The PDK used here is ASAP7 with modified .lib files: the timing, capacitance and power values were changed, while the .lef, .gds and wire RC files are unchanged. All results below are for the modified .lib, and differ from what the original PDK gives.

### config.mk
export PLATFORM = asap7
export DESIGN_NAME = dualrail_chan_sink
export DESIGN_NICKNAME = d
export VERILOG_FILES = /design/src/rtl/dualrail_chan_sink.sv
export SDC_FILE = /design/constraint.sdc
export NUM_CORES = 1
export LEC_CHECK = 0
export BC_NLDM_LIB_FILES = /design/modified/asap7sc7p5t_AO_RVT_FF_nldm_211120.lib /design/modified/asap7sc7p5t_INVBUF_RVT_FF_nldm_220122.lib /design/modified/asap7sc7p5t_OA_RVT_FF_nldm_211120.lib /design/modified/asap7sc7p5t_SIMPLE_RVT_FF_nldm_211120.lib /design/modified/asap7sc7p5t_SEQ_RVT_FF_nldm_220123.lib
export BUFFER_PORTS_ARGS = -buffer_cell BUFx4_ASAP7_75t_R
export CAP_MARGIN = 20
export CORE_ASPECT_RATIO = 0.8
export CORE_MARGIN = 1
export CORE_UTILIZATION = 30
export CORNER = BC
export DETAILED_ROUTE_END_ITERATION = 7
export GPL_ROUTABILITY_DRIVEN = 1
export HOLD_SLACK_MARGIN = 2.0
export PLACE_DENSITY = 0.53
export SETUP_SLACK_MARGIN = 30.0
export SYNTH_ARGS = -nofsm -noshare
export SYNTH_HDL_FRONTEND = slang
export SYNTH_SLANG_ARGS = --single-unit
### constraint.sdc
# times in ps, capacitances in fF
create_clock -name clk -period 310 [get_ports clk]
set_clock_uncertainty 5 [all_clocks]
set_input_delay 62 -clock clk [delete_from_list [all_inputs] [get_ports clk]]
set_output_delay 62 -clock clk [all_outputs]
set_load 0.5 [all_outputs]
### src/rtl/dualrail_chan_sink.sv
// dualrail_chan_sink: receives four-phase dual-rail tokens from an asynchronous
// (prsim) domain, synchronizes both rails, decodes complete/neutral/illegal
// codes, returns a registered acknowledge and queues accepted words in a
// first-word-fall-through FIFO.
//
//   state        | meaning
//   -------------+------------------------------------------------------------
//   WAIT_DATA    | in_a=0; waiting for a complete, legal code and FIFO space
//   WAIT_NEUTRAL | in_a=1; token taken, waiting for all rails to return to 0
module dualrail_chan_sink #(
    parameter int WIDTH = 4,
    parameter int DEPTH = 4
) (
    input  logic             clk,
    input  logic             rst,
    input  logic [WIDTH-1:0] in_t,
    input  logic [WIDTH-1:0] in_f,
    output logic             in_a,
    output logic [WIDTH-1:0] out_data,
    output logic             out_valid,
    input  logic             out_ready,
    output logic [15:0]      tok_count,
    output logic             err
);

    localparam int AW = $clog2(DEPTH);
    localparam logic [AW:0] PTR_ONE = 1;

    typedef enum logic {
        WAIT_DATA    = 1'b0,
        WAIT_NEUTRAL = 1'b1
    } state_t;

    state_t state, state_nxt;

    logic [WIDTH-1:0] t_meta, t_sync;
    logic [WIDTH-1:0] f_meta, f_sync;

    logic [WIDTH-1:0] bit_valid;
    logic [WIDTH-1:0] bit_illegal;
    logic             any_illegal;
    logic             complete;
    logic             neutral;

    // After reset the synchronizers hold zeros that do not reflect the
    // channel; prime_cnt counts down until the real rails have arrived, and
    // armed is set only once a genuine neutral has been observed.
    logic [1:0]       prime_cnt;
    logic             armed;

    logic [WIDTH-1:0] mem [DEPTH];
    logic [AW:0]      wr_ptr;
    logic [AW:0]      rd_ptr;
    logic             fifo_full;
    logic             fifo_empty;
    logic             push;
    logic             pop;

    // Two-flop synchronizers on both rails.
    always_ff @(posedge clk) begin
        if (rst) begin
            t_meta <= '0;
            t_sync <= '0;
            f_meta <= '0;
            f_sync <= '0;
        end else begin
            t_meta <= in_t;
            t_sync <= t_meta;
            f_meta <= in_f;
            f_sync <= f_meta;
        end
    end

    assign bit_valid   = t_sync ^ f_sync;
    assign bit_illegal = t_sync & f_sync;
    assign any_illegal = |bit_illegal;
    assign complete    = (&bit_valid) && !any_illegal;
    assign neutral     = ~|(t_sync | f_sync);

    // Arm the receiver after the synchronizers are primed and neutral is seen.
    always_ff @(posedge clk) begin
        if (rst) begin
            prime_cnt <= 2'd2;
            armed     <= 1'b0;
        end else begin
            if (prime_cnt != 2'd0) begin
                prime_cnt <= prime_cnt - 2'd1;
            end
            if ((prime_cnt == 2'd0) && neutral) begin
                armed <= 1'b1;
            end
        end
    end

    // Full uses the registered pointers only, so a same-cycle pop never
    // lets a write into a full FIFO.
    assign fifo_full  = (wr_ptr[AW] != rd_ptr[AW]) &&
                        (wr_ptr[AW-1:0] == rd_ptr[AW-1:0]);
    assign fifo_empty = (wr_ptr == rd_ptr);
    assign pop        = out_valid && out_ready;

    // Handshake state register.
    always_ff @(posedge clk) begin
        if (rst) begin
            state <= WAIT_DATA;
        end else begin
            state <= state_nxt;
        end
    end

    // Next-state and push decode.
    always_comb begin
        state_nxt = state;
        push      = 1'b0;
        case (state)
            WAIT_DATA: begin
                if (armed && complete && !fifo_full) begin
                    push      = 1'b1;
                    state_nxt = WAIT_NEUTRAL;
                end
            end
            WAIT_NEUTRAL: begin
                if (neutral) begin
                    state_nxt = WAIT_DATA;
                end
            end
            default: state_nxt = WAIT_DATA;
        endcase
    end

    assign in_a = (state == WAIT_NEUTRAL);

    // FIFO storage write.
    always_ff @(posedge clk) begin
        if (push) begin
            mem[wr_ptr[AW-1:0]] <= t_sync;
        end
    end

    // FIFO pointers.
    always_ff @(posedge clk) begin
        if (rst) begin
            wr_ptr <= '0;
            rd_ptr <= '0;
        end else begin
            if (push) begin
                wr_ptr <= wr_ptr + PTR_ONE;
            end
            if (pop) begin
                rd_ptr <= rd_ptr + PTR_ONE;
            end
        end
    end

    assign out_data  = mem[rd_ptr[AW-1:0]];
    assign out_valid = !fifo_empty;

    // Accepted-token counter, wraps naturally at 16 bits.
    always_ff @(posedge clk) begin
        if (rst) begin
            tok_count <= 16'h0000;
        end else if (push) begin
            tok_count <= tok_count + 16'd1;
        end
    end

    // Sticky illegal-code flag.
    always_ff @(posedge clk) begin
        if (rst) begin
            err <= 1'b0;
        end else if (any_illegal) begin
            err <= 1'b1;
        end
    end

endmodule

### asap7_excerpts/config.mk
# From asap7/config.mk (excerpt)
# A value set with ?= is a default, which the design's own settings replace.
export DONT_USE_CELLS          = *x1p*_ASAP7* *xp*_ASAP7*
export DONT_USE_CELLS          += SDF* ICG*
export PLACE_DENSITY ?= 0.60
export MIN_ROUTING_LAYER       ?= M2
export MIN_CLK_ROUTING_LAYER   ?= M4
export MAX_ROUTING_LAYER       ?= M7
### asap7_excerpts/tech.lef
# From asap7/lef/asap7_tech_1x_201209.lef (excerpt)
LAYER M1
  TYPE ROUTING ;
  DIRECTION VERTICAL ;
  PITCH 0.036 ;
  WIDTH 0.018 ;
END M1
LAYER M2
  TYPE ROUTING ;
  DIRECTION HORIZONTAL ;
  WIDTH 0.018 ;
  PITCH 0.045 0.036 ;
END M2
LAYER M3
  TYPE ROUTING ;
  DIRECTION VERTICAL ;
  PITCH 0.036 ;
  WIDTH 0.018 ;
END M3
LAYER M4
  TYPE ROUTING ;
  DIRECTION HORIZONTAL ;
  PITCH 0.048 ;
  WIDTH 0.024 ;
END M4
LAYER M5
  TYPE ROUTING ;
  DIRECTION VERTICAL ;
  PITCH 0.048 ;
  WIDTH 0.024 ;
END M5
LAYER M6
  TYPE ROUTING ;
  DIRECTION HORIZONTAL ;
  PITCH 0.064 ;
  WIDTH 0.032 ;
END M6
LAYER M7
  TYPE ROUTING ;
  DIRECTION VERTICAL ;
  PITCH 0.064 ;
  WIDTH 0.032 ;
  TYPE ROUTING ;
  DIRECTION VERTICAL ;
END M7
# From asap7/lef/asap7sc7p5t_28_R_1x_220121a.lef (excerpt)
SITE asap7sc7p5t
  CLASS CORE ;
  SIZE 0.054 BY 0.270 ;
END asap7sc7p5t
### asap7_excerpts/setRC.tcl
# From asap7/setRC.tcl (excerpt)
# Resistance in kohm and capacitance in fF, per um of wire. Final timing uses extracted values instead.
set_layer_rc -layer M2 -resistance 4.62311E-02 -capacitance 1.84542E-01
set_layer_rc -layer M3 -resistance 3.63251E-02 -capacitance 1.53955E-01
set_layer_rc -layer M4 -resistance 2.03083E-02 -capacitance 1.89434E-01
set_layer_rc -layer M5 -resistance 1.93005E-02 -capacitance 1.71593E-01
set_layer_rc -layer M6 -resistance 1.18619E-02 -capacitance 1.76146E-01
set_layer_rc -layer M7 -resistance 1.25311E-02 -capacitance 1.47030E-01
set_wire_rc -signal -resistance 3.23151E-02 -capacitance 1.73323E-01
set_wire_rc -clock -resistance 5.13971E-02 -capacitance 1.44549E-01
### asap7_excerpts/modified/cells.lib
/* modified .lib (not the original values) */
/* Excerpt of the modified library that the flow read. Cells: for some kinds of gate, the type with
   the most instances after synthesis (run 1). It also covers part of the worst setup path after
   synthesis (run 1). Delay tables are given for some arcs of that path, cut to the rows and columns
   near its slews and loads. Of an arc's conditions, only those that set its delay on the path are
   kept. The other tables are samples, cut to their first index points. Units and nominal
   conditions, the same in each file, are given once. Everything else is left out. */
/* /design/modified/asap7sc7p5t_AO_RVT_FF_nldm_211120.lib (modified) */
library (asap7sc7p5t_AO_RVT_FF_nldm_211120) {
  delay_model : table_lookup;
  capacitive_load_unit (1,ff);
  leakage_power_unit : "1pW";
  time_unit : "1ps";
  voltage_unit : "1V";
  nom_voltage : 0.77;
  lu_table_template (delay_template_7x7_x1) {
    variable_1 : input_net_transition;
    variable_2 : total_output_net_capacitance;
  }
  cell (AO21x1_ASAP7_75t_R) {
    area : 0.08748;
    leakage_power () {
      value : 77.0942;
    }
    pin (Y) {
      direction : output;
      function : "(A1 * A2) + (B)";
      timing () {
        related_pin : "B";
        timing_sense : positive_unate;
        timing_type : combinational;
        when : "(!A1 * A2)";
        cell_fall (delay_template_7x7_x1) {
          index_1 ("5, 10, 20");
          index_2 ("0.72, 1.44");
          values ( \
            "8.09239, 9.27121", \
            "8.69438, 9.87412", \
            "9.82222, 11.0137" \
          );
        }
      }
    }
    pin (A1) {
      direction : input;
      capacitance : 0.613808;
    }
    pin (A2) {
      direction : input;
      capacitance : 0.627831;
    }
    pin (B) {
      direction : input;
      capacitance : 0.628118;
    }
  }
}
/* /design/modified/asap7sc7p5t_INVBUF_RVT_FF_nldm_220122.lib (modified) */
library (asap7sc7p5t_INVBUF_RVT_FF_nldm_211120) {
  lu_table_template (delay_template_7x7_x1) {
    variable_1 : input_net_transition;
    variable_2 : total_output_net_capacitance;
  }
  cell (BUFx2_ASAP7_75t_R) {
    area : 0.0729;
    leakage_power () {
      value : 67.8433;
    }
    pin (Y) {
      direction : output;
      function : "A";
      timing () {
        related_pin : "A";
        timing_sense : positive_unate;
        timing_type : combinational;
        cell_fall (delay_template_7x7_x1) {
          index_1 ("10, 20");
          index_2 ("2.88, 5.76, 11.52");
          values ( \
            "11.3818, 13.8807, 18.461", \
            "13.4504, 15.9511, 20.5036" \
          );
        }
      }
    }
    pin (A) {
      direction : input;
      capacitance : 0.496256;
    }
  }
  cell (INVx1_ASAP7_75t_R) {
    area : 0.04374;
    leakage_power () {
      value : 42.7272;
    }
    pin (Y) {
      direction : output;
      function : "!A";
      timing () {
        related_pin : "A";
        timing_sense : negative_unate;
        timing_type : combinational;
        cell_rise (delay_template_7x7_x1) {
          index_1 ("5, 10, 20");
          index_2 ("0.72, 1.44, 2.88");
          values ( \
            "2.83143, 3.90805, 6.01623", \
            "3.63719, 4.82483, 6.92351", \
            "4.77749, 6.35503, 8.84087" \
          );
        }
      }
    }
    pin (A) {
      direction : input;
      capacitance : 0.526461;
    }
  }
}
/* /design/modified/asap7sc7p5t_OA_RVT_FF_nldm_211120.lib (modified) */
library (asap7sc7p5t_OA_RVT_FF_nldm_211120) {
  lu_table_template (delay_template_7x7_x1) {
    variable_1 : input_net_transition;
    variable_2 : total_output_net_capacitance;
  }
  power_lut_template (power_template_7x7_x1) {
    variable_1 : input_transition_time;
    variable_2 : total_output_net_capacitance;
  }
  cell (OA211x2_ASAP7_75t_R) {
    area : 0.11664;
    pin (Y) {
      direction : output;
      function : "(A1 * B * C) + (A2 * B * C)";
      timing () {
        related_pin : "A2";
        timing_sense : positive_unate;
        timing_type : combinational;
        cell_fall (delay_template_7x7_x1) {
          index_1 ("10, 20");
          index_2 ("1.44, 2.88");
          values ( \
            "18.6104, 20.8114", \
            "21.0272, 23.2284" \
          );
        }
      }
    }
    pin (A1) {
      direction : input;
      capacitance : 0.38964;
    }
    pin (A2) {
      direction : input;
      capacitance : 0.410702;
    }
    pin (B) {
      direction : input;
      capacitance : 0.314652;
    }
    pin (C) {
      direction : input;
      capacitance : 0.322028;
    }
  }
  cell (OA21x2_ASAP7_75t_R) {
    area : 0.10206;
    leakage_power () {
      value : 121.945;
    }
    pin (Y) {
      direction : output;
      function : "(A1 * B) + (A2 * B)";
      internal_power () {
        related_pin : "B";
        when : "(!A1 * A2)";
        rise_power (power_template_7x7_x1) {
          index_1 ("5, 10");
          index_2 ("1.44, 2.88, 5.76");
          values ( \
            "0.165825, 0.173499, 0.182051", \
            "0.161319, 0.168484, 0.17749" \
          );
        }
      }
    }
    pin (A1) {
      direction : input;
      capacitance : 0.445217;
    }
    pin (A2) {
      direction : input;
      capacitance : 0.466913;
    }
    pin (B) {
      direction : input;
      capacitance : 0.458151;
    }
  }
}
/* /design/modified/asap7sc7p5t_SIMPLE_RVT_FF_nldm_211120.lib (modified) */
library (asap7sc7p5t_SIMPLE_RVT_FF_nldm_250407) {
  lu_table_template (delay_template_7x7) {
    variable_1 : input_net_transition;
    variable_2 : total_output_net_capacitance;
  }
  power_lut_template (power_template_7x7) {
    variable_1 : input_transition_time;
    variable_2 : total_output_net_capacitance;
  }
  cell (AND2x2_ASAP7_75t_R) {
    area : 0.08748;
    cell_leakage_power : 73.1116;
    leakage_power () {
      value : 73.1116;
    }
    pin (Y) {
      direction : output;
      function : "(A * B)";
      timing () {
        related_pin : "A";
        timing_sense : positive_unate;
        timing_type : combinational;
        cell_rise (delay_template_7x7) {
          index_1 ("5, 10");
          index_2 ("1.44, 2.88");
          values ( \
            "8.94248, 10.4737", \
            "9.53936, 11.0691" \
          );
        }
      }
    }
    pin (A) {
      direction : input;
      capacitance : 0.486353;
    }
    pin (B) {
      direction : input;
      capacitance : 0.496229;
    }
  }
  cell (NAND2x1_ASAP7_75t_R) {
    area : 0.08748;
    cell_leakage_power : 77.4042;
    leakage_power () {
      value : 77.4042;
    }
    pin (Y) {
      direction : output;
      function : "(!A) + (!B)";
      timing () {
        related_pin : "A";
        timing_sense : negative_unate;
        timing_type : combinational;
        cell_rise (delay_template_7x7) {
          index_1 ("5, 10, 20");
          index_2 ("0.72, 1.44, 2.88");
          values ( \
            "7.91004, 9.95234, 13.9223", \
            "9.58186, 11.6364, 15.6333", \
            "12.5402, 14.9847, 19.1393" \
          );
        }
      }
      internal_power () {
        related_pin : "B";
        rise_power (power_template_7x7) {
          index_1 ("5, 10, 20");
          index_2 ("0.72, 1.44, 2.88");
          values ( \
            "0.230503, 0.252014, 0.271697", \
            "0.210232, 0.228896, 0.250604", \
            "0.203066, 0.214231, 0.22921" \
          );
        }
      }
    }
    pin (A) {
      direction : input;
      capacitance : 1.14372;
    }
    pin (B) {
      direction : input;
      capacitance : 1.14538;
    }
  }
  cell (NOR2x1_ASAP7_75t_R) {
    area : 0.08748;
    cell_leakage_power : 40.8269;
    leakage_power () {
      value : 40.8269;
    }
    pin (Y) {
      direction : output;
      function : "(!A * !B)";
      timing () {
        related_pin : "A";
        timing_sense : negative_unate;
        timing_type : combinational;
        cell_rise (delay_template_7x7) {
          index_1 ("5, 10, 20");
          index_2 ("0.72, 1.44");
          values ( \
            "6.93307, 8.86336", \
            "8.1784, 10.1703", \
            "9.78279, 12.1577" \
          );
        }
      }
    }
    pin (A) {
      direction : input;
      capacitance : 1.12212;
    }
    pin (B) {
      direction : input;
      capacitance : 1.13732;
    }
  }
  cell (OR3x1_ASAP7_75t_R) {
    area : 0.08748;
    cell_leakage_power : 50.9647;
    leakage_power () {
      value : 50.9647;
    }
    pin (Y) {
      direction : output;
      function : "(A) + (B) + (C)";
      timing () {
        related_pin : "A";
        timing_sense : positive_unate;
        timing_type : combinational;
        cell_rise (delay_template_7x7) {
          index_1 ("5, 10");
          index_2 ("0.72, 1.44, 2.88");
          values ( \
            "6.09117, 7.36032, 9.73914", \
            "6.94924, 8.21999, 10.6034" \
          );
        }
      }
    }
    pin (A) {
      direction : input;
      capacitance : 0.647158;
    }
    pin (B) {
      direction : input;
      capacitance : 0.607055;
    }
    pin (C) {
      direction : input;
      capacitance : 0.639805;
    }
  }
  cell (XNOR2x2_ASAP7_75t_R) {
    area : 0.16038;
    cell_leakage_power : 123.492;
    leakage_power () {
      value : 123.492;
    }
    pin (Y) {
      direction : output;
      function : "(A * B) + (!A * !B)";
      timing () {
        related_pin : "A";
        timing_sense : non_unate;
        timing_type : combinational;
        cell_rise (delay_template_7x7) {
          index_1 ("5, 10, 20");
          index_2 ("1.44, 2.88, 5.76");
          values ( \
            "14.5147, 16.1019, 18.9514", \
            "15.3235, 16.9144, 19.7611", \
            "16.739, 18.328, 21.182" \
          );
        }
      }
    }
    pin (A) {
      direction : input;
      capacitance : 0.822502;
    }
    pin (B) {
      direction : input;
      capacitance : 0.770898;
    }
  }
}
/* /design/modified/asap7sc7p5t_SEQ_RVT_FF_nldm_220123.lib (modified) */
library (asap7sc7p5t_SEQ_RVT_FF_nldm_220123) {
  lu_table_template (delay_template_7x7) {
    variable_1 : input_net_transition;
    variable_2 : total_output_net_capacitance;
  }
  power_lut_template (passive_power_template_7x1) {
    variable_1 : input_transition_time;
  }
  cell (DFFHQNx1_ASAP7_75t_R) {
    area : 0.2916;
    leakage_power () {
      value : 113.024;
    }
    pin (QN) {
      direction : output;
      function : "IQN";
      timing () {
        related_pin : "CLK";
        timing_sense : non_unate;
        timing_type : rising_edge;
        cell_fall (delay_template_7x7) {
          index_1 ("5, 10, 20");
          index_2 ("0.72, 1.44");
          values ( \
            "28.9989, 32.2101", \
            "30.3714, 33.5854", \
            "32.8149, 36.0298" \
          );
        }
      }
    }
    pin (CLK) {
      direction : input;
      capacitance : 0.365407;
      internal_power () {
        when : "(!D * !QN)";
        fall_power (passive_power_template_7x1) {
          index_1 ("5, 10, 20");
          values ( \
            "0.744537, 0.738527, 0.733178" \
          );
        }
      }
    }
    pin (D) {
      direction : input;
      capacitance : 0.434945;
    }
    ff (IQN,IQNN) {
      clocked_on : "CLK";
      next_state : "!D";
    }
  }
}
(results with the modified .lib)
## Use of the excerpt's cells after synthesis (run 1)

Instances and area:

| cell type | count | total area (um^2) |
|---|---|---|
| DFFHQNx1 | 61 | 17.788 |
| INVx1 | 38 | 1.662 |
| NAND2x1 | 22 | 1.925 |
| OA21x2 | 19 | 1.939 |
| OR3x1 | 16 | 1.400 |
| AND2x2 | 15 | 1.312 |
| NOR2x1 | 15 | 1.312 |
| AO21x1 | 10 | 0.875 |
| BUFx2 | 8 | 0.583 |
| XNOR2x2 | 7 | 1.123 |
| OA211x2 | 6 | 0.700 |
| types not in the excerpt (19) | 65 | 7.727 |
| total | 282 | 38.345 |

## Worst setup path after synthesis (run 1), arc by arc

OpenSTA, ideal clock, no wires.

- Kind: register to output
- Launch clock arrival: 0.0 ps

Arcs:

| cell type | arc | edges | slew at the input (ps) | fanout | load (fF) | cell delay (ps) | output arrival (ps) |
|---|---|---|---|---|---|---|---|
| DFFHQNx1 | CLK->QN | rise->fall | 0.0 | 1 | 0.50 | 26.6 | 26.6 |
| BUFx2 | A->Y | fall->fall | 10.3 | 7 | 5.90 | 14.1 | 40.7 |
| BUFx2 | A->Y | fall->fall | 11.6 | 10 | 7.87 | 15.9 | 56.6 |
| OA211x2 | A2->Y | fall->fall | 14.8 | 1 | 0.63 | 18.5 | 75.1 |
| AO21x1 | B->Y | fall->fall | 7.3 | 1 | 0.50 | 8.0 | 83.1 |

- Data arrival time: 83.1 ps
- Required time: 243.0 ps
- Setup slack: 159.9 ps

(results with the modified .lib)
==> results.cfg, run 1 <==
[outcome]
outcome = finished clean

[route]
post-route-drc-count = 0
dr.first_iter.drc_count = 54
vias = 2252
wirelength_um = 584
m2Wirelength_um = 284
top_layer = M5
first_pass_iters = 4
wl_m3_um = 240
antenna_left = 0
detail_route.vias_per_cell = 5.80
routed-wl-m4_um = 42
routedWlPerCell_um = 1.51

[timing]
relSlewSlack_pct = 73.7
setup_viol = 0
final.period_utilization_pct = 68.6
rsz0062_at_grt = false
setup-tns-final_ps = 0
maxSlewViolCount = 0
min_period_ps = 213
hold_viol = 0
max_freq_mhz = 4700
max_slew.worst_pin.slew_ps = 84.0

[yosys]
ys_async_sr_fraction_pct = 0
synth_largest_area_cell = DFFHQNx1
ys_seq_elements = 61
yosys_warnings = 1
ys_types = 30
yosys.area.top_type_share_pct = 46.4
synth-main-ff-cell = DFFHQNx1
synthTopCellsByArea = DFFHQNx1, OA21x2, NAND2x1
ys_seq_area_share_pct = 46.4
avgSynthCellArea_um2 = 0.136
syn_inst = 282
netlist_area_um2 = 38.3
syn_nets = 293

[placed_design]
dpl.cell_count = 372
gp_congestion = 0.516
port-buffer-count = 33
dp_hpwl_um = 420

[min_path]
min_path_type = flop to flop
min_path_cells = 1
hold_start = f_meta[2]
min_to = f_sync[2]

[worst_setup_path]
arrival_ps = 146
start_kind = flop
cp-end-kind = output port
crit_type = flop to output port
r2r-start = wr_ptr[0]
cp_max_fo = 16
r2r_end = mem[3][0]
reg2reg_slack_ps = 149
rr_worst_depth = 5
critPathRequiredTime_ps = 243

[power]
finalPower_mw = 0.529
max-vdd-ir-drop_v = 0.00243
leakagePower_nw = 24.1
pwr_density_cell_mw_per_mm2 = 12000

[clock_network]
cts_resized = 0
clk_pin_slew_worst_paths_ps = 9
cts_tree = done
h-tree-depth = 3
cts_buffer_depth = 2
cts_setup_buffers = 0
numClockSinks = 61
ctsRootBufferMaster = BUFx4
clk_latency_ps = 28
cts_buffers = 9
hold_buffers = 0

[die]
die-area_um2 = 177
start_util_pct = 30.5
coreArea_um2 = 126
die_y_um = 12.1
die-width_um = 14.6
pin_count = 34
fp-row-count = 37

[job]
maxCapViolCount = 0

[final_layout]
mostFrequentLayoutCell = DFFHQNx1
fin_cells = 388
syn2layout_area_growth_pct = 14.7
drive_gt1_share_pct = 33.8
num_antenna_cells = 0
layout_common_cells = DFFHQNx1, BUFx4, INVx1
fill_cells = 614
finalNetCount = 320
fin_util_pct = 35.0

[grt]
grt_pass1_vias = 2065
grt_pass1_wl_um = 943
gr-total-overflow = 0
grt.total_usage_pct = 4.21
grt_max_degree = 31
[per-stage QoR]
stage	hold slack [ps]	worst slack [ps]	instance area, um^2
floorplan	24.0	160	38.3
global placement	24.9	129	42.2
detailed placement	25.2	126	42.2
CTS	24.2	95.5	44.0
global route	24.3	89.8	44.0
finish	24.0	97.3	44.0
[where the power goes]
part / switching, mW / leakage (nW) / internal, mW
clock network: 0.0844 / 1.14 / 0.111
logic: 0.00882 / 16.0 / 0.0112
registers: 0.00330 / 6.99 / 0.310
total: 0.0966 / 24.1 / 0.433
[critical path, cell delays in order (launching register included)]
cell and delay [ps]:
DFFHQNx1 68, NAND2x1 9, OA211x2 22, AO21x1 8, BUFx4 11
[layer usage]
layer | vias up | global-route usage (%)
M6 | 0 | 0
M7 | - | 0
M4 | 29 | 2.60
M1 | 969 | -
M3 | 78 | 6.70
M2 | 1176 | 10.2
M5 | 0 | 1.58
[cell usage after synthesis, types with 5 or more instances]
| library cell | number |
|---|---|
| XNOR2x2 | 7 |
| OAI21x1 | 12 |
| NOR2x1 | 15 |
| AO21x1 | 10 |
| BUFx6f | 5 |
| OA21x2 | 19 |
| AND2x2 | 15 |
| OA211x2 | 6 |
| NAND2x1 | 22 |
| BUFx2 | 8 |
| INVx1 | 38 |
| OR5x1 | 6 |
| DFFHQNx1 | 61 |
| OR4x1 | 5 |
| AND3x1 | 12 |
| OR3x1 | 16 |
[cell type report]
class / count / area [um^2] / area share (%)
timing repair buffer: 33 / 3.37 / 7.66
inverter: 38 / 1.66 / 3.78
multi-input combinational: 166 / 17.2 / 39.2
tap: 74 / 2.16 / 4.91
sequential: 61 / 17.8 / 40.4
clock inverter: 2 / 0.146 / 0.331
clock buffer: 14 / 1.63 / 3.71
[logic make-up (layout without fill, tap and decap cells)]
logic type	Yosys count	after routing	synth area share (%)
buffers and inverters	55	87	8.67
and+or+nand+nor	101	101	24.9
DFF	61	61	46.4
xor gates and xnor gates	12	12	5.13
AOI/OAI and AO/OA	53	53	14.9
[how the worst max path moves through the flow]
stage          from           to  depth (start not counted)
2_1_floorplan  flop  out_data[1]                          4
3_3_place_gp   flop  out_data[1]                          4
3_5_place_dp   flop  out_data[3]                          4
4_1_cts        flop  out_data[3]                          4
5_1_grt        flop  out_data[2]                          4
6_report       flop  out_data[3]                          4
[registers in the layout, summed over array words and instances (netlist names), named ones only]
register / flops
f_meta: 4
wr_ptr: 3
err: 1
rd_ptr: 3
tok_count: 16
in_a: 1
armed: 1
f_sync: 4
mem: 16
t_sync: 4
prime_cnt: 2
t_meta: 4
Note: power is estimated with default switching activity, not from simulation.
==> run 2, diff against run 1 <==
Settings changed: ABC_AREA set to 1, PLACE_DENSITY 0.53 to 0.54.
Clock period 310 ps to 170 ps, I/O delays scaled along.
(results with the modified .lib)
==> run 2 against run 1 <==
  * Die area rose by 3.7%
  * Register-to-register slack got worse by 110 ps
  * Total power rose by 78%
  * Sequential power rose by 82%
  * Cell count rose by 11%
  * Via count rose by 11%
  * Design area rose by 8.3%
  * Area after synthesis rose by 4.4%
  * Global-route usage rose by 0.67 points
  * Highest routed layer unchanged
==> results.cfg, run 2 <==
[yosys]
ys_seq_elements = 61
yosysMostFrequentCell = DFFHQNx1
yosys.area.top_type_share_pct = 44.4
ys_async_sr_fraction_pct = 0
ys_seq_area_share_pct = 44.4
avgSynthCellArea_um2 = 0.130
synth-main-ff-cell = DFFHQNx1
netlist_area_um2 = 40.0
synth_common_cells = DFFHQNx1, INVx1, AND2x2
ys_types = 28
syn_inst = 307
syn_nets = 318
synthTopCellsByArea = DFFHQNx1, AND2x2, AND3x1
synth_largest_area_cell = DFFHQNx1
yosys_warnings = 1

[timing]
rsz0062_at_grt = true
min_period_ps = 145
hold_slack_ps = 8.46
final.period_utilization_pct = 85.0
max_slew.worst_pin.slew_ps = 62.3
maxSlewViolCount = 0
setup_viol = 0
setup-tns-final_ps = 0
relSlewSlack_pct = 80.5
hold_viol = 0
max_freq_mhz = 6920

[route]
vias = 2507
dr.first_iter.drc_count = 32
first_pass_iters = 2
routedWlPerCell_um = 1.60
detail_route.vias_per_cell = 5.84
post-route-drc-count = 0
wirelength_um = 686
antenna_left = 0

[power]
pwr_density_cell_mw_per_mm2 = 19700
max-vdd-ir-drop_v = 0.00439
power.net_switching_mw = 0.193
power.share.clock_pct = 35.0
combPwrFrac_pct = 4.5
p_int_mw = 0.748
p_seq_share_pct = 60.5
swShare_pct = 20.5
leakagePower_nw = 28.0

[die]
die-width_um = 14.9
coreArea_um2 = 128
start_util_pct = 31.2
die-area_um2 = 184
pin_count = 34
fp-row-count = 37
die_y_um = 12.3

[job]
maxCapViolCount = 0

[final_layout]
multi_input_area_um2 = 19.2
ff_latch_area_um2 = 17.8
finalNetCount = 361
fill_cells = 620
mostFrequentLayoutCell = DFFHQNx1
syn2layout_area_growth_pct = 19.1
layout_common_cells = DFFHQNx1, INVx1, BUFx4
drive_gt1_share_pct = 40.3
num_antenna_cells = 0

[placed_design]
gp_congestion = 0.526
dp_hpwl_um = 509
port-buffer-count = 33

[grt]
grt_max_degree = 25
grt_pass1_wl_um = 1130
gr-total-overflow = 0
grt_pass1_vias = 2393
grt.total_usage_pct = 4.88

[outcome]
outcome = finished clean

[clock_network]
cts_buffers = 9
numClockSinks = 61
clk_pin_slew_worst_paths_ps = 9
h-tree-depth = 3
cts_tree = done
hold_buffers = 0
clk_latency_ps = 28
ctsRootBufferMaster = BUFx4
cts_buffer_depth = 2

[worst_setup_path]
slowest_delay_ps = 38
cp_max_fo = 8
crit_slowest_cell = DFFHQNx1
reg2reg_slack_ps = 38
cp_cell_sequence = BUFx6f > NAND2x2 > AOI22x1 > BUFx4f
crit_type = flop to output port
cp-end-kind = output port
start_kind = flop
arrival_ps = 106
critPathRequiredTime_ps = 131

[min_path]
min_path_type = primary input to flop
==> run 2: cell count changes in the layout (fill, tap and decap cells not counted), sizes merged, moves of 8 or more <==
cell and change:
AND2 +24, AND3 +14, AO21 +18, AOI21 +15, AOI211 +8, INV +18
NAND2 -13, OA21 -9, OR3 -16
==> run 2: metrics by stage <==
step	cell area [um^2]	utilization, %	power, mW	instances	setup WS (ps)
6_report	47.6	37.1	0.941	429	25.4
5_1_grt	47.6	37.1	0.967	429	21.3
4_1_cts	47.4	36.9	0.949	427	24.7
3_5_place_dp	44.5	34.6	0.626	404	31.3
3_3_place_gp	44.5	34.6	0.625	404	33.3
2_1_floorplan	40.0	-	0.615	307	42.6
==> run 2: kinds of logic after synthesis <==
kind of cell    count (synthesis)  share of synthesized area (%)
simple gates                  103                           23.6
compound gates                 77                           22.2
buf+inv                        64                           8.89
flops                          61                           44.4
xor+xnor                        2                          0.838
==> run 2: power groups by stage <==
stage | registers (mW) | logic, mW | clock network [mW]
global placement | 0.583 | 0.0422 | 0
floorplan | 0.583 | 0.0324 | 0
CTS | 0.569 | 0.0428 | 0.337
finish | 0.569 | 0.0422 | 0.329
global route | 0.569 | 0.0446 | 0.354
detailed placement | 0.583 | 0.0425 | 0
==> run 2: repair_timing <==
action / 4_1_cts / 5_1_grt
pin swaps: 16 / 3
resized for setup: 21 / 3
cloned: 1 / 0
setup buffers: 6 / 2
endpoints found under the setup margin: 5 / 13
==> run 2: layer usage <==
| metal | track usage (%) | vias up | wire length, um |
|---|---|---|---|
| M1 | - | 1078 | - |
| M2 | 11.9 | 1322 | 341 |
| M3 | 8.17 | 78 | 287 |
| M4 | 2.08 | 29 | 32 |
| M5 | 1.94 | 0 | 24 |
| M6 | 0 | 0 | 0 |
| M7 | 0 | - | 0 |
==> run 2: critical path, delay by kind of cell (launching register included) <==
family                 cells  cell delay [ps]
AO/OA/AOI/OAI              1                5
buffers and inverters      2               23
flip-flops                 1               38
AND/OR/NAND/NOR            1               10
==> run 2: worst paths after layout <==
kind	from	endpoint	cells past startpoint
max reg2reg	wr_ptr[2]	mem[2][0]	8
min	in_f[3]	f_meta[3]	2
max	flop	out_data[3]	4
min reg2reg	tok_count[9]	tok_count[9]	1
==> run 2: layout make-up <==
cell class,count,area share (%)
Multi-Input combinational cell,182,40.2
Clock buffer,11,2.60
Timing Repair Buffer,43,9.36
Clock inverter,5,0.826
Sequential cell,61,37.4
Tap cell,74,4.53
Inverter,53,5.05
==> run 3, diff against run 2 <==
Settings changed: ABC_CLOCK_PERIOD_IN_PS set to 170, PLACE_DENSITY 0.54 to 0.48.
(results with the modified .lib)
==> run 3 against run 2 <==
  * Via count fell by 1.8%
  * Worst setup slack better by 0.24 ps
  * Total power rose by 0.81%
  * Die area did not move
  * Design area is 1.3% lower
  * Wire length grew 0.58%
  * Sequential power barely moved
  * Global-route usage up 0.084 points
  * Critical path depth did not move
  * Count of clock-buffer cells in the layout up 4
  * Critical path type unchanged
  * Critical endpoint is now out_data[1]
  * Largest cell class unchanged
  * Highest routed layer unchanged
==> results.cfg, run 3 (synthesis results as in run 2) <==
[clock_network]
cts_buffers = 9
clk_latency_ps = 28
numClockSinks = 61
ctsRootBufferMaster = BUFx4
cts_buffer_depth = 2
clk_pin_slew_worst_paths_ps = 9
h-tree-depth = 3
cts_tree = done

[timing]
setup_viol = 0
hold_slack_ps = 8.09
min_period_ps = 144
maxSlewViolCount = 0
max_slew.worst_pin.slew_ps = 58.0
hold_viol = 0
relSlewSlack_pct = 81.9
final.period_utilization_pct = 84.9
rsz0062_at_grt = true
finalWorstSetupSlack_ps = 25.7
max_freq_mhz = 6930
setup-tns-final_ps = 0

[power]
max-vdd-ir-drop_v = 0.00486
finalPower_mw = 0.948
leakagePower_nw = 27.1
pwr_density_cell_mw_per_mm2 = 20200

[grt]
gr-total-overflow = 0
grt.total_usage_pct = 4.96
grt_pass1_wl_um = 1130
grt_pass1_vias = 2346
grt_max_degree = 25

[worst_setup_path]
crit_type = flop to output port
critPathRequiredTime_ps = 131
start_kind = flop
crit_slowest_cell = DFFHQNx1
cp_top_family = flip-flops
slowest_delay_ps = 37
path_buf_inv = 2
cp_max_fo = 8
cp_cell_sequence = BUFx6f > OA21x2 > AOI22x1 > BUFx4f
arrival_ps = 105
cp-end-kind = output port
reg2reg_slack_ps = 37

[die]
die_y_um = 12.3
die-area_um2 = 184
coreArea_um2 = 128
fp-row-count = 37
die-width_um = 14.9
pin_count = 34
start_util_pct = 31.2

[final_layout]
finalNetCount = 360
layout_common_cells = DFFHQNx1, INVx1, BUFx4
syn2layout_area_growth_pct = 17.6
num_antenna_cells = 0
mostFrequentLayoutCell = DFFHQNx1
drive_gt1_share_pct = 37.4
fin_util_pct = 36.6

[placed_design]
dpl_worst_slack_ps = 30.2
gp_congestion = 0.528
dp_hpwl_um = 506
port-buffer-count = 33

[route]
wirelength_um = 690
antenna_left = 0
detail_route.vias_per_cell = 5.77
first_pass_iters = 3
dr.first_iter.drc_count = 48
vias = 2463
routedWlPerCell_um = 1.62
post-route-drc-count = 0

[min_path]
min_path_type = primary input to flop

[outcome]
outcome = finished clean

[job]
maxCapViolCount = 0
==> run 3: cell type report <==
cell class                 instances  area (um^2)
multi-input combinational        182         18.7
sequential                        61         17.8
clock buffer                      15         1.60
timing repair buffer              42         4.37
inverter                          53         2.41
tap                               74         2.16
fill                             642         81.3
==> run 3: what timing repair did <==
action | CTS | global route
endpoints found under the setup margin | 5 | 8
resized for setup | 6 | 9
pin swaps | 1 | 4
hold endpoints to repair | 0 | 0
hold buffers | 0 | 0
cloned | 0 | 1
setup buffers | 7 | 0
==> run 3: final timing paths <==
check               startpoint  cells past startpoint            to
setup / recovery          flop                      4   out_data[1]
hold / removal         in_t[2]                      2     t_meta[2]
setup reg to reg     rd_ptr[1]                      8     mem[1][0]
hold reg to reg   tok_count[9]                      1  tok_count[9]
==> run 3: per-stage QoR <==
stage / cell area, um^2 / cells
after floorplan: 40.0 / 307
after global placement: 44.5 / 404
after detailed placement: 44.5 / 404
after CTS: 46.8 / 426
after global routing: 47.0 / 427
final: 47.0 / 427
==> run 3: layer usage <==
layer / part of all wire (%) / GRT usage [%] / up-vias / routed length, um
M1: - / - / 1075 / -
M2: 50 / 12.4 / 1289 / 347
M3: 41 / 7.85 / 71 / 282
M4: 5.2 / 2.46 / 28 / 36
M5: 3.3 / 1.89 / 0 / 23
M6: 0 / 0 / 0 / 0
M7: 0 / 0 / - / 0
==> run 3: report_power, final <==
| group | switching, mW | leakage, nW | internal, mW | total [mW] |
|---|---|---|---|---|
| sequential | 0.00526 | 7.30 | 0.565 | 0.570 |
| combinational | 0.0199 | 18.9 | 0.0220 | 0.0419 |
| clock | 0.146 | 0.958 | 0.190 | 0.336 |
